**src/rtl/chess_cursor_input.sv**
```systemverilog
// Chess board input front end: synchronises and debounces the keys and lock switch, moves the cursor, and offers moves over valid/ready.
// Optional auto-repeat of a held direction key is built when CURSOR_AUTOREPEAT_EN is defined.
module chess_cursor_input #(
    parameter int unsigned DEBOUNCE_CYCLES = 500000,
    parameter int unsigned CNT_WIDTH       = 20,
    parameter int unsigned REPEAT_DELAY    = 25000000,
    parameter int unsigned REPEAT_PERIOD   = 7500000
) (
    input  logic       clock,
    input  logic       reset_n,
    input  logic       KeyLeft,
    input  logic       KeyUp,
    input  logic       KeyDown,
    input  logic       KeyRight,
    input  logic       LockSwitch,
    output logic [2:0] cursorX,
    output logic [2:0] cursorY,
    output logic       selValid,
    output logic [5:0] selSquare,
    output logic       moveValid,
    output logic [5:0] moveFrom,
    output logic [5:0] moveTo,
    input  logic       moveReady
);

    localparam int unsigned NUM_IN = 5;
    localparam logic [CNT_WIDTH-1:0] DEB_LAST = CNT_WIDTH'(DEBOUNCE_CYCLES - 1);

    if (REPEAT_DELAY < 2 || REPEAT_PERIOD < 1 || DEBOUNCE_CYCLES < 2) begin : gBadParams
        $error("chess_cursor_input: DEBOUNCE_CYCLES/REPEAT_DELAY must be >= 2 and REPEAT_PERIOD >= 1");
    end

    typedef enum logic [1:0] {SEL_FROM, SEL_TO, OFFER} stateT;

    // Index 0 is the lock switch; 4:1 are {left, up, down, right}, all active-high internally
    logic [NUM_IN-1:0]    rawActive;
    logic [NUM_IN-1:0]    syncMeta;
    logic [NUM_IN-1:0]    syncOut;
    logic [NUM_IN-1:0]    stable;
    logic [NUM_IN-1:0]    stableDly;
    logic [NUM_IN-1:0]    pressPulse;
    logic [CNT_WIDTH-1:0] debCnt [NUM_IN];
    logic [3:0]           keyPulse;
    logic [3:0]           movePulse;
    logic                 lockPulse;
    logic [5:0]           cursorSquare;

    stateT      state, stateNext;
    logic       selValidNext, moveValidNext;
    logic [5:0] selSquareNext, moveFromNext, moveToNext;

    assign rawActive    = {~KeyLeft, ~KeyUp, ~KeyDown, ~KeyRight, LockSwitch};
    assign keyPulse     = pressPulse[4:1];
    assign lockPulse    = pressPulse[0];
    assign cursorSquare = {cursorY, cursorX};

    // Two-flop synchroniser, debounce counter and rising-edge pulse per input
    always_ff @(posedge clock) begin
        if (!reset_n) begin
            syncMeta   <= '0;
            syncOut    <= '0;
            stable     <= '0;
            stableDly  <= '0;
            pressPulse <= '0;
            for (int i = 0; i < NUM_IN; i++) debCnt[i] <= '0;
        end else begin
            syncMeta   <= rawActive;
            syncOut    <= syncMeta;
            stableDly  <= stable;
            pressPulse <= stable & ~stableDly;
            for (int i = 0; i < NUM_IN; i++) begin
                if (syncOut[i] == stable[i]) begin
                    debCnt[i] <= '0;
                end else if (debCnt[i] == DEB_LAST) begin
                    stable[i] <= ~stable[i];
                    debCnt[i] <= '0;
                end else begin
                    debCnt[i] <= debCnt[i] + CNT_WIDTH'(1);
                end
            end
        end
    end

`ifdef CURSOR_AUTOREPEAT_EN
    localparam int unsigned RPT_WIDTH = $clog2(REPEAT_DELAY + REPEAT_PERIOD + 1);

    logic [RPT_WIDTH-1:0] rptCnt;
    logic                 rptActive;
    logic [3:0]           rptPulse;
    logic                 dirOneHot;

    assign dirOneHot = $onehot(stable[4:1]);
    assign movePulse = keyPulse | rptPulse;

    // Repeat is armed only by a press that leaves exactly one key down; any other key state disarms it
    always_ff @(posedge clock) begin
        if (!reset_n) begin
            rptCnt    <= '0;
            rptActive <= 1'b0;
            rptPulse  <= '0;
        end else begin
            rptPulse <= '0;
            if ((|keyPulse) && dirOneHot) begin
                rptActive <= 1'b1;
                rptCnt    <= RPT_WIDTH'(REPEAT_DELAY - 2);
            end else if (!dirOneHot) begin
                rptActive <= 1'b0;
            end else if (rptActive) begin
                if (rptCnt == '0) begin
                    rptPulse <= stable[4:1];
                    rptCnt   <= RPT_WIDTH'(REPEAT_PERIOD - 1);
                end else begin
                    rptCnt <= rptCnt - RPT_WIDTH'(1);
                end
            end
        end
    end
`else
    assign movePulse = keyPulse;
`endif

    // Cursor wraps mod 8; opposing pulses in the same cycle cancel
    always_ff @(posedge clock) begin
        if (!reset_n) begin
            cursorX <= '0;
            cursorY <= '0;
        end else begin
            if (movePulse[3] && !movePulse[0])      cursorX <= cursorX - 3'd1;
            else if (movePulse[0] && !movePulse[3]) cursorX <= cursorX + 3'd1;
            if (movePulse[2] && !movePulse[1])      cursorY <= cursorY - 3'd1;
            else if (movePulse[1] && !movePulse[2]) cursorY <= cursorY + 3'd1;
        end
    end

    always_ff @(posedge clock) begin
        if (!reset_n) begin
            state     <= SEL_FROM;
            selValid  <= 1'b0;
            selSquare <= '0;
            moveValid <= 1'b0;
            moveFrom  <= '0;
            moveTo    <= '0;
        end else begin
            state     <= stateNext;
            selValid  <= selValidNext;
            selSquare <= selSquareNext;
            moveValid <= moveValidNext;
            moveFrom  <= moveFromNext;
            moveTo    <= moveToNext;
        end
    end

    always_comb begin
        stateNext = state;
        case (state)
            SEL_FROM: if (lockPulse) stateNext = SEL_TO;
            SEL_TO:   if (lockPulse) stateNext = (cursorSquare == selSquare) ? SEL_FROM : OFFER;
            OFFER:    if (moveValid && moveReady) stateNext = SEL_FROM;
            default:  stateNext = SEL_FROM;
        endcase
    end

    // Lock pulses in OFFER fall through untouched, so they are dropped
    always_comb begin
        selValidNext  = selValid;
        selSquareNext = selSquare;
        moveValidNext = moveValid;
        moveFromNext  = moveFrom;
        moveToNext    = moveTo;
        case (state)
            SEL_FROM: begin
                if (lockPulse) begin
                    selValidNext  = 1'b1;
                    selSquareNext = cursorSquare;
                end
            end
            SEL_TO: begin
                if (lockPulse) begin
                    if (cursorSquare == selSquare) begin
                        selValidNext = 1'b0;
                    end else begin
                        moveFromNext  = selSquare;
                        moveToNext    = cursorSquare;
                        moveValidNext = 1'b1;
                    end
                end
            end
            OFFER: begin
                if (moveValid && moveReady) begin
                    moveValidNext = 1'b0;
                    selValidNext  = 1'b0;
                end
            end
            default: ;
        endcase
    end

endmodule

```
**config.mk**
```make
export PLATFORM = ihp-sg13g2
export DESIGN_NAME = chess_cursor_input
export DESIGN_NICKNAME = d
export VERILOG_FILES = /design/src/rtl/chess_cursor_input.sv
export SDC_FILE = /design/constraint.sdc
export NUM_CORES = 1
export LEC_CHECK = 0
export ABC_AREA = 1
export BUFFER_PORTS_ARGS = -buffer_cell sg13g2_buf_2
export CAP_MARGIN = 20
export CELL_PAD_IN_SITES_DETAIL_PLACEMENT = 1
export CELL_PAD_IN_SITES_GLOBAL_PLACEMENT = 2
export CORE_MARGIN = 25
export CORE_UTILIZATION = 41
export DETAILED_ROUTE_END_ITERATION = 7
export HOLD_SLACK_MARGIN = 0.06
export PLACE_DENSITY_LB_ADDON = 0.1
export SYNTH_ARGS = -nofsm -noshare
export SYNTH_HDL_FRONTEND = slang
export SYNTH_SLANG_ARGS = --single-unit
```
**constraint.sdc**
```tcl
create_clock -name clock -period 2.05 [get_ports clock]
set_input_delay 0.41 -clock clock [delete_from_list [all_inputs] [get_ports clock]]
set_output_delay 0.41 -clock clock [all_outputs]
set_load 0.03 [all_outputs]
```
==> results_dict.tcl, run 1 <==
set metrics [dict create \
    dp_cells 947 \
    wl_um 20100 \
    ir_drop_v 0.00603 \
    crit_path_top_delay_cell "dfrbpq_1" \
    synth_xor_area_share_pct 1.28 \
    multiInputGateArea_um2 4190 \
    cts_tree "done" \
    viasPerCell 5.08 \
    synth_cell_type_count 29 \
    die_h_um 224 \
    hp-class "input port to flip-flop" \
    leakagePower_nw 844 \
    path_max_fanout 5 \
    antenna_found_initial 0 \
    cp_top_family "simple AND/OR/NAND/NOR gates" \
    max_freq_ghz 0.545 \
    diodes 0 \
    timing.final.ws_setup_ns 0.217 \
    crit_type "flip-flop to flip-flop" \
    hold_viol 0 \
    drtIter0Drc 172 \
    route.layer.metal2.wl_um 12100 \
    maxSlewHeadroom_pct 87.3 \
    ys_ff_latch 153 \
    crit_path_end_kind "flip-flop" \
    grt_pass1_wl_um 33800 \
    preCtsSetupSlack_ns 0.148 \
    worstPathRequired_ns 2.30 \
    drtAntennaViolNets 0 \
    synth-simple-area-share_pct 26.5 \
    clkLatencyLatePin_ns 0.37 \
    yosys_warnings 1 \
    boundaryPins 34 \
    cts_buffer_depth 3 \
    clk_pin_slew_ns 0.02 \
    cap_viol_max_count 0 \
    worstMarginPinSlew_ns 0.319 \
    dp_hpwl_um 15300 \
    clock_sinks 153 \
    grt_util_all_layers_pct 5.47 \
    power.density_nw_per_um2 478 \
    area.sequential_um2 7500 \
    ctsHtreeMaxLevel 5 \
    initial_core_util_pct 42.2 \
    io_buffers 33 \
    slowest_delay_ns 0.20 \
    syn-cell-area_um2 12500 \
    seq_area_frac_synth_pct 60.1 \
    violations "fanout limit" \
    cp.arrival_ns 2.08 \
    drt_pass1_iterations 4 \
    syn_area_per_cell_um2 16.5 \
    dieArea_um2 50400 \
    status "complete, but fails checks" \
    synth_comb_area_leader "simple AND/OR/NAND/NOR gates" \
    route.detailed.drc 0 \
    total_power_w 0.00745 \
    synth_compound_area_share_pct 5.73 \
    grt_max_degree 17 \
    layout_common_cells "153 x dfrbpq_1, 153 x tiehi, 133 x nor2_1, 125 x inv_1, 90 x nor3_1" \
    critical_path.startpoint_type "flip-flop" \
    fillerInstances 2018 \
    finalNonFillerCells 1018 \
    fin_crit_sh_pct 89.4 \
    clockRootBuffer "buf_8" \
    synthCells 757 \
    fin_crit_ns 1.83 \
    tapCellCount 0 \
    post_synth_mux_area_share_pct 0 \
    drv_fanout 1 \
    die_w_um 224 \
    crit_chain "nand2_2 > nor3_2 > nand4_1 > nor3_2 > nand3_1 > nor3_2 > nand3_1 > nor3_2 > nand3_1 > nand2_1 > nor2_1" \
    areaGrowthSynthToFinish_pct 24.9 \
    critPathMostFrequentCell "nor3_2" \
    grt_overflow_total 0 \
    metal3_length_um 7890 \
    numCtsBuffers 49 \
    core_area_um2 29600 \
    wl_per_cell_um 19.7 \
    fin_worst_skew_ns 0.0141 \
    drive_above_1_share_pct 11.8 \
    path_buf_inv 0 \
    fin_nets 1021 \
    grt_pass1_vias 5671 \
    drv_slew 0 \
    routabilityCongestion 0.456 \
    dr_total_vias 5168 \
    setup_violations 0 \
    rows 45 \
    holdWs_ns 0.159 \
    wl_metal4_um 85 \
]
sequential cells by signal, summed over array words and instances (netlist names):
signal and flops:
debCnt 100, moveFrom 6, moveTo 6, selSquare 6, pressPulse 5, stableDly 5
stable 5, syncMeta 5, syncOut 5, cursorX 3, cursorY 3, state 2
moveValid 1, selValid 1
cell families after synthesis:
| kind of cell | after synthesis |
|---|---|
| flip-flops | 153 |
| other | 1 |
| buffers and inverters | 138 |
| AND/OR/NAND/NOR | 376 |
| XOR/XNOR | 11 |
| AO/OA/AOI/OAI | 78 |
per-layer routing:
metal,part of all wire (%),vias up,global-route usage [%]
Metal1,-,2932,-
Metal2,60,2215,14.4
Metal3,39,21,8.19
Metal4,0.42,0,0
Metal5,0,-,0
what timing repair did:
action | CTS | global route
endpoints found under the setup margin | 0 | 17
resized for setup | 0 | 1
setup buffers | 0 | 15
hold buffers | 0 | 0
final cells by class:
type	instances	area share, %
clock buffers	49	9.65
clock inverters	7	0.245
inverters	118	4.12
multi-input cells	465	26.9
flip-flops and latches	153	48.1
tie cells	153	7.13
repair buffers	73	3.85
metrics by stage:
| step | area (µm²) | util (%) | setup TNS (ns) |
|---|---|---|---|
| 2_1_floorplan | 13600 | - | 0 |
| 3_3_place_gp | 13900 | 47.1 | 0 |
| 3_5_place_dp | 13900 | 47.1 | 0 |
| 4_1_cts | 15500 | 52.3 | 0 |
| 5_1_grt | 15600 | 52.7 | -0.0667 |
| 6_report | 15600 | 52.7 | 0 |
where the power goes:
group | switching [W] | internal (W)
Clock | 0.000993 | 0.00232
Sequential | 0.00000407 | 0.00406
Combinational | 0.0000596 | 0.0000126
synthesized netlist by cell type:
cell type / instances / area (µm²)
nand2_1: 56 / 406
nor3_2: 15 / 245
nor2b_2: 5 / 63.5
xnor2_1: 7 / 102
nor2b_1: 11 / 99.8
nor2_1: 133 / 965
nand3_1: 19 / 172
nor4_1: 9 / 98.0
and2_1: 4 / 36.3
and4_1: 1 / 14.5
nor2_2: 4 / 43.5
nand3b_1: 2 / 25.4
inv_1: 118 / 642
nor4_2: 3 / 65.3
and2_2: 1 / 10.9
o21ai_1: 35 / 318
xor2_1: 4 / 58.1
buf_1: 19 / 138
buf_2: 1 / 9.07
a221oi_1: 1 / 14.5
and3_1: 3 / 38.1
a22oi_1: 1 / 10.8
nand2_2: 6 / 65.3
dfrbpq_1: 153 / 7500
nor3_1: 90 / 816
a21oi_1: 41 / 372
nand4_1: 10 / 109
nand2b_1: 4 / 36.3
tiehi: 1 / 7.26
path summary, 6_finish.rpt:
kind / start / depth (start not counted) / slack, ns / to
setup / recovery: debCnt[1][0]$_SDFF_PN0_ / 11 / 0.22 / debCnt[1][19]$_SDFF_PN0_
hold / removal: KeyRight / 2 / 0.16 / syncMeta[1]$_SDFF_PN0_
setup reg to reg: debCnt[1][0]$_SDFF_PN0_ / 11 / 0.22 / debCnt[1][19]$_SDFF_PN0_
hold reg to reg: stableDly[1]$_SDFF_PN0_ / 1 / 0.24 / pressPulse[1]$_SDFF_PN0_
Note: power is estimated with default switching activity, not from simulation.
==> run 2: changes to the inputs <==
- CORE_UTILIZATION: 41 -> 44
- clock period: 2.05 -> 2.3 ns (I/O delays scaled with it)
==> results_dict.tcl, run 2 (synthesis results as in run 1) <==
set metrics [dict create \
    status "complete, but fails checks" \
    violations "fanout limit" \
    globalRoutemetal2Util_pct 16.0 \
    grtUsagemetal3_pct 8.20 \
    layout_common_cells "153 x dfrbpq_1, 153 x tiehi, 133 x nor2_1, 125 x inv_1, 90 x nor3_1" \
    wl_um 20300 \
    cap_viol_max_count 0 \
    worstPathRequired_ns 2.54 \
    crit_type "flip-flop to flip-flop" \
    grt_util_all_layers_pct 5.85 \
    numCtsBuffers 49 \
    grt_max_degree 17 \
    grt_pass1_vias 5535 \
    ir_drop_v 0.0122 \
    rows 44 \
    core_area_um2 27900 \
    drive_above_1_share_pct 11.8 \
    path_max_fanout 7 \
    comb_power_share_pct 1.0 \
    cts_tree "done" \
    fin_worst_skew_ns 0.00674 \
    cts_buffer_depth 3 \
    routabilityCongestion 0.462 \
    clock_sinks 153 \
    p_sw_w 0.000959 \
    boundaryPins 34 \
    maxSlewHeadroom_pct 86.5 \
    hold_viol 0 \
    die_h_um 218 \
    largest_reg_flops 100 \
    multiInputGateArea_um2 4190 \
    fin_crit_sh_pct 83.6 \
    rsz0062_at_grt "no" \
    fin_crit_ns 1.92 \
    diodes 0 \
    tns_ns 0 \
    power.density_nw_per_um2 431 \
    io_buffers 33 \
    wl_per_cell_um 20.3 \
    fillerInstances 1876 \
    regMostFlops "debCnt" \
    crit_path_end_kind "flip-flop" \
    finalNonFillerCells 1000 \
    grt_pass1_wl_um 33400 \
    drtIter0Drc 159 \
    critPathMostFrequentCell "nand2_1" \
    crit_chain "nand2_1 > nor2b_2 > nand2_1 > nor3_2 > nand2_1 > inv_1 > nand2_1 > nor4_2 > nand2_1 > nor2b_2 > nand2_1 > nor2b_2 > nand2_1 > xor2_1 > nor2_1" \
    route.detailed.drc 0 \
    clockRootBuffer "buf_8" \
    p_int_w 0.00570 \
    cts_setup_buffers 0 \
    critical_path.startpoint_type "flip-flop" \
    path_buf_inv 1 \
    p_seq_share_pct 54.4 \
    switching_share_pct 14.4 \
    dieArea_um2 47700 \
    cp.arrival_ns 2.17 \
    initial_core_util_pct 44.8 \
    areaGrowthSynthToFinish_pct 23.7 \
    drt_pass1_iterations 4 \
    dp_hpwl_um 15400 \
    route.layer.metal2.wl_um 12500 \
    hold_buffers 0 \
    wl_metal4_um 173 \
    leakagePower_nw 750 \
    clkLatencyLatePin_ns 0.37 \
    drtAntennaViolNets 0 \
    hp-class "input port to flip-flop" \
    drv_slew 0 \
    max_freq_ghz 0.520 \
    antenna_found_initial 0 \
    grt_overflow_total 0 \
    viasPerCell 5.10 \
    busiest_layer "Metal2" \
    crit_path_top_delay_cell "dfrbpq_1" \
    setup_violations 0 \
    slowest_delay_ns 0.20 \
    cp_top_family "simple AND/OR/NAND/NOR gates" \
    area.sequential_um2 7500 \
    die_w_um 218 \
    gr-usage-metal4_pct 0.0368 \
    drv_fanout 1 \
    metal3_length_um 7570 \
    fin_nets 1003 \
    power_frac_clock_pct 44.7 \
    cts_resized 0 \
    tapCellCount 0 \
    dp_cells 944 \
    clk_pin_slew_ns 0.03 \
    worstMarginPinSlew_ns 0.337 \
    ctsHtreeMaxLevel 5 \
    dr_total_vias 5104 \
]
## run 2: layer usage
metal	part of all wire [%]	vias up
Metal1	-	2901
Metal2	62	2172
Metal3	37	31
Metal4	0.85	0
Metal5	0	-
## run 2: worst register-to-register path, delay by kind of cell, from the launching register on
family / cells / stage delay (ns)
xor gates and xnor gates: 1 / 0.11
buffers and inverters: 1 / 0.07
DFF: 1 / 0.20
and+or+nand+nor: 13 / 1.43
## run 2: power by group through the flow
stage	clock network [W]	logic [W]	registers, W
after global routing	0.00315	0.0000757	0.00362
final	0.00297	0.0000637	0.00362
after floorplan	0	0.0000451	0.00365
after detailed placement	0	0.0000597	0.00365
after CTS	0.00302	0.0000599	0.00362
after global placement	0	0.0000589	0.00365
## run 2: path summary, 6_finish.rpt
check	from	end	slack [ns]	cells past startpoint
setup / recovery	debCnt[2][0]$_SDFF_PN0_	debCnt[2][18]$_SDFF_PN0_	0.38	15
hold / removal	KeyLeft	syncMeta[4]$_SDFF_PN0_	0.21	2
setup reg to reg	debCnt[2][0]$_SDFF_PN0_	debCnt[2][18]$_SDFF_PN0_	0.38	15
hold reg to reg	stableDly[2]$_SDFF_PN0_	pressPulse[2]$_SDFF_PN0_	0.23	1
## run 2: through the flow
step                      total power, W  util (%)  setup WS [ns]  cell area (µm²)  hold WS (ns)
after floorplan                  0.00369         -          0.718            13600         0.219
after global placement           0.00371      49.9          0.485            13900         0.224
after detailed placement         0.00371      49.9          0.317            13900         0.226
after CTS                        0.00670      55.4          0.285            15400         0.187
after global routing             0.00684      55.4          0.114            15400         0.182
final                            0.00666      55.4          0.377            15400         0.209
## run 2: final cells by class
class	count	area share (%)
flip-flops and latches	153	48.5
multi-input cells	465	27.1
clock buffers	49	9.74
tie cells	153	7.19
inverters	118	4.16
repair buffers	55	2.98
clock inverters	7	0.247
==> run 3: changes to the inputs <==
- CORE_UTILIZATION: 44 -> 41
- clock period: 2.3 -> 2 ns (I/O delays scaled with it)
==> results_dict.tcl, run 3 (synthesis results as in run 1) <==
set metrics [dict create \
    status "complete, but fails checks" \
    violations "fanout limit" \
    ctsHtreeMaxLevel 5 \
    crit_type "flip-flop to flip-flop" \
    drtAntennaViolNets 0 \
    clk_pin_slew_ns 0.03 \
    fin_nets 1032 \
    drt_pass1_iterations 4 \
    grt_max_degree 17 \
    core_area_um2 29600 \
    cap_viol_max_count 0 \
    max_freq_ghz 0.536 \
    tapCellCount 0 \
    grt_overflow_total 0 \
    grt_pass1_wl_um 33700 \
    numCtsBuffers 49 \
    die_h_um 224 \
    route.detailed.drc 0 \
    post-route-util_pct 53.0 \
    grt_util_all_layers_pct 5.50 \
    layout_common_cells "153 x dfrbpq_1, 153 x tiehi, 133 x nor2_1, 125 x inv_1, 90 x nor3_1" \
    clockRootBuffer "buf_8" \
    clock_sinks 153 \
    multiInputGateArea_um2 4200 \
    routabilityCongestion 0.454 \
    grt_pass1_vias 5528 \
    setup_violations 0 \
    cts_buffer_depth 3 \
    worstPathRequired_ns 2.24 \
    largest_reg_flops 100 \
    dpl_cell_area_um2 13900 \
    boundaryPins 34 \
    die_w_um 224 \
    initial_core_util_pct 42.2 \
    cp.arrival_ns 2.11 \
    holdPathStages 2 \
    fillerInstances 1995 \
    maxSlewHeadroom_pct 87.4 \
    area.sequential_um2 7500 \
    path_max_fanout 7 \
    worstMarginPinSlew_ns 0.317 \
    viasPerCell 5.11 \
    regMostFlops "debCnt" \
    hp-class "input port to flip-flop" \
    reg2reg_depth 15 \
    drv_fanout 1 \
    drv_slew 0 \
    final_cell_area_um2 15700 \
    power.density_nw_per_um2 488 \
    drtIter0Drc 126 \
    io_buffers 33 \
    drive_above_1_share_pct 12.1 \
    diodes 0 \
    fin_worst_skew_ns 0.00433 \
    crit_path_end_kind "flip-flop" \
    wl_um 20500 \
    antenna_found_initial 0 \
    fin_crit_sh_pct 93.3 \
    dp_hpwl_um 15400 \
    dr_total_vias 5257 \
    clkLatencyLatePin_ns 0.37 \
    leakagePower_nw 842 \
    dieArea_um2 50400 \
    cts_tree "done" \
    wl_per_cell_um 20.0 \
    fin_crit_ns 1.87 \
    ir_drop_v 0.00732 \
    critical_path.startpoint_type "flip-flop" \
    hold_viol 0 \
    areaGrowthSynthToFinish_pct 25.6 \
    rows 45 \
]
==> run 3: changes by cell type in the layout (fill, tap and decap cells not counted), sizes merged <==
cell	before	now
buf	104	133
==> run 3: area by class of cell <==
type                    instances  share of cell area, %
clock buffers                  49                   9.60
tie cells                     153                   7.08
clock inverters                 7                  0.243
inverters                     118                   4.10
multi-input cells             465                   26.8
repair buffers                 84                   4.35
flip-flops and latches        153                   47.8
==> run 3: per-stage QoR <==
stage / TNS, ns / total power [W] / hold slack, ns / worst slack, ns / cells
floorplan: 0 / 0.00425 / 0.219 / 0.418 / 909
global placement: 0 / 0.00426 / 0.224 / 0.170 / 947
detailed placement: 0 / 0.00426 / 0.228 / 0.0692 / 947
CTS: 0 / 0.00771 / 0.126 / 0.0231 / 1003
global route: -0.189 / 0.00787 / 0.124 / -0.0520 / 1029
finish: 0 / 0.00765 / 0.151 / 0.133 / 1029
==> run 3: critical path, stage by stage, from the launching register on <==
cell and delay [ns]:
dfrbpq_1 0.21, nand2_2 0.08, nor2b_2 0.10, nand2_2 0.08
nor2b_2 0.10, nand2_2 0.07, nor2b_2 0.08, nand2_2 0.08
nor3_2 0.15, nand3_1 0.21, nor4_2 0.17, buf_2 0.14
buf_1 0.08, and2_1 0.10, nor2_1 0.04, nor3_1 0.07
==> run 3: final timing paths <==
| path | from | end | slack, ns |
|---|---|---|---|
| max reg2reg | debCnt[0][0]$_SDFF_PN0_ | debCnt[0][16]$_SDFF_PN0_ | 0.13 |
| min reg2reg | stableDly[3]$_SDFF_PN0_ | pressPulse[3]$_SDFF_PN0_ | 0.23 |
| min | KeyLeft | syncMeta[4]$_SDFF_PN0_ | 0.15 |
| max | debCnt[0][0]$_SDFF_PN0_ | debCnt[0][16]$_SDFF_PN0_ | 0.13 |
==> run 3: what timing repair did <==
item,4_1_cts,5_1_grt
setup endpoints to repair,0,18
hold buffers,0,0
resized for setup,0,4
setup buffers,0,26
==> run 3: where the power goes <==
group          internal (W)  switching, W
Combinational     0.0000128     0.0000614
Sequential          0.00416    0.00000400
Clock               0.00238       0.00103
Total               0.00655       0.00110
==> run 3: per-layer routing <==
metal   vias up  wire (µm)  GRT usage, %
Metal4        0         92             0
Metal2     2274      12600          14.7
Metal3       18       7860          8.03
Metal1     2965          -             -
Metal5        -          0             0
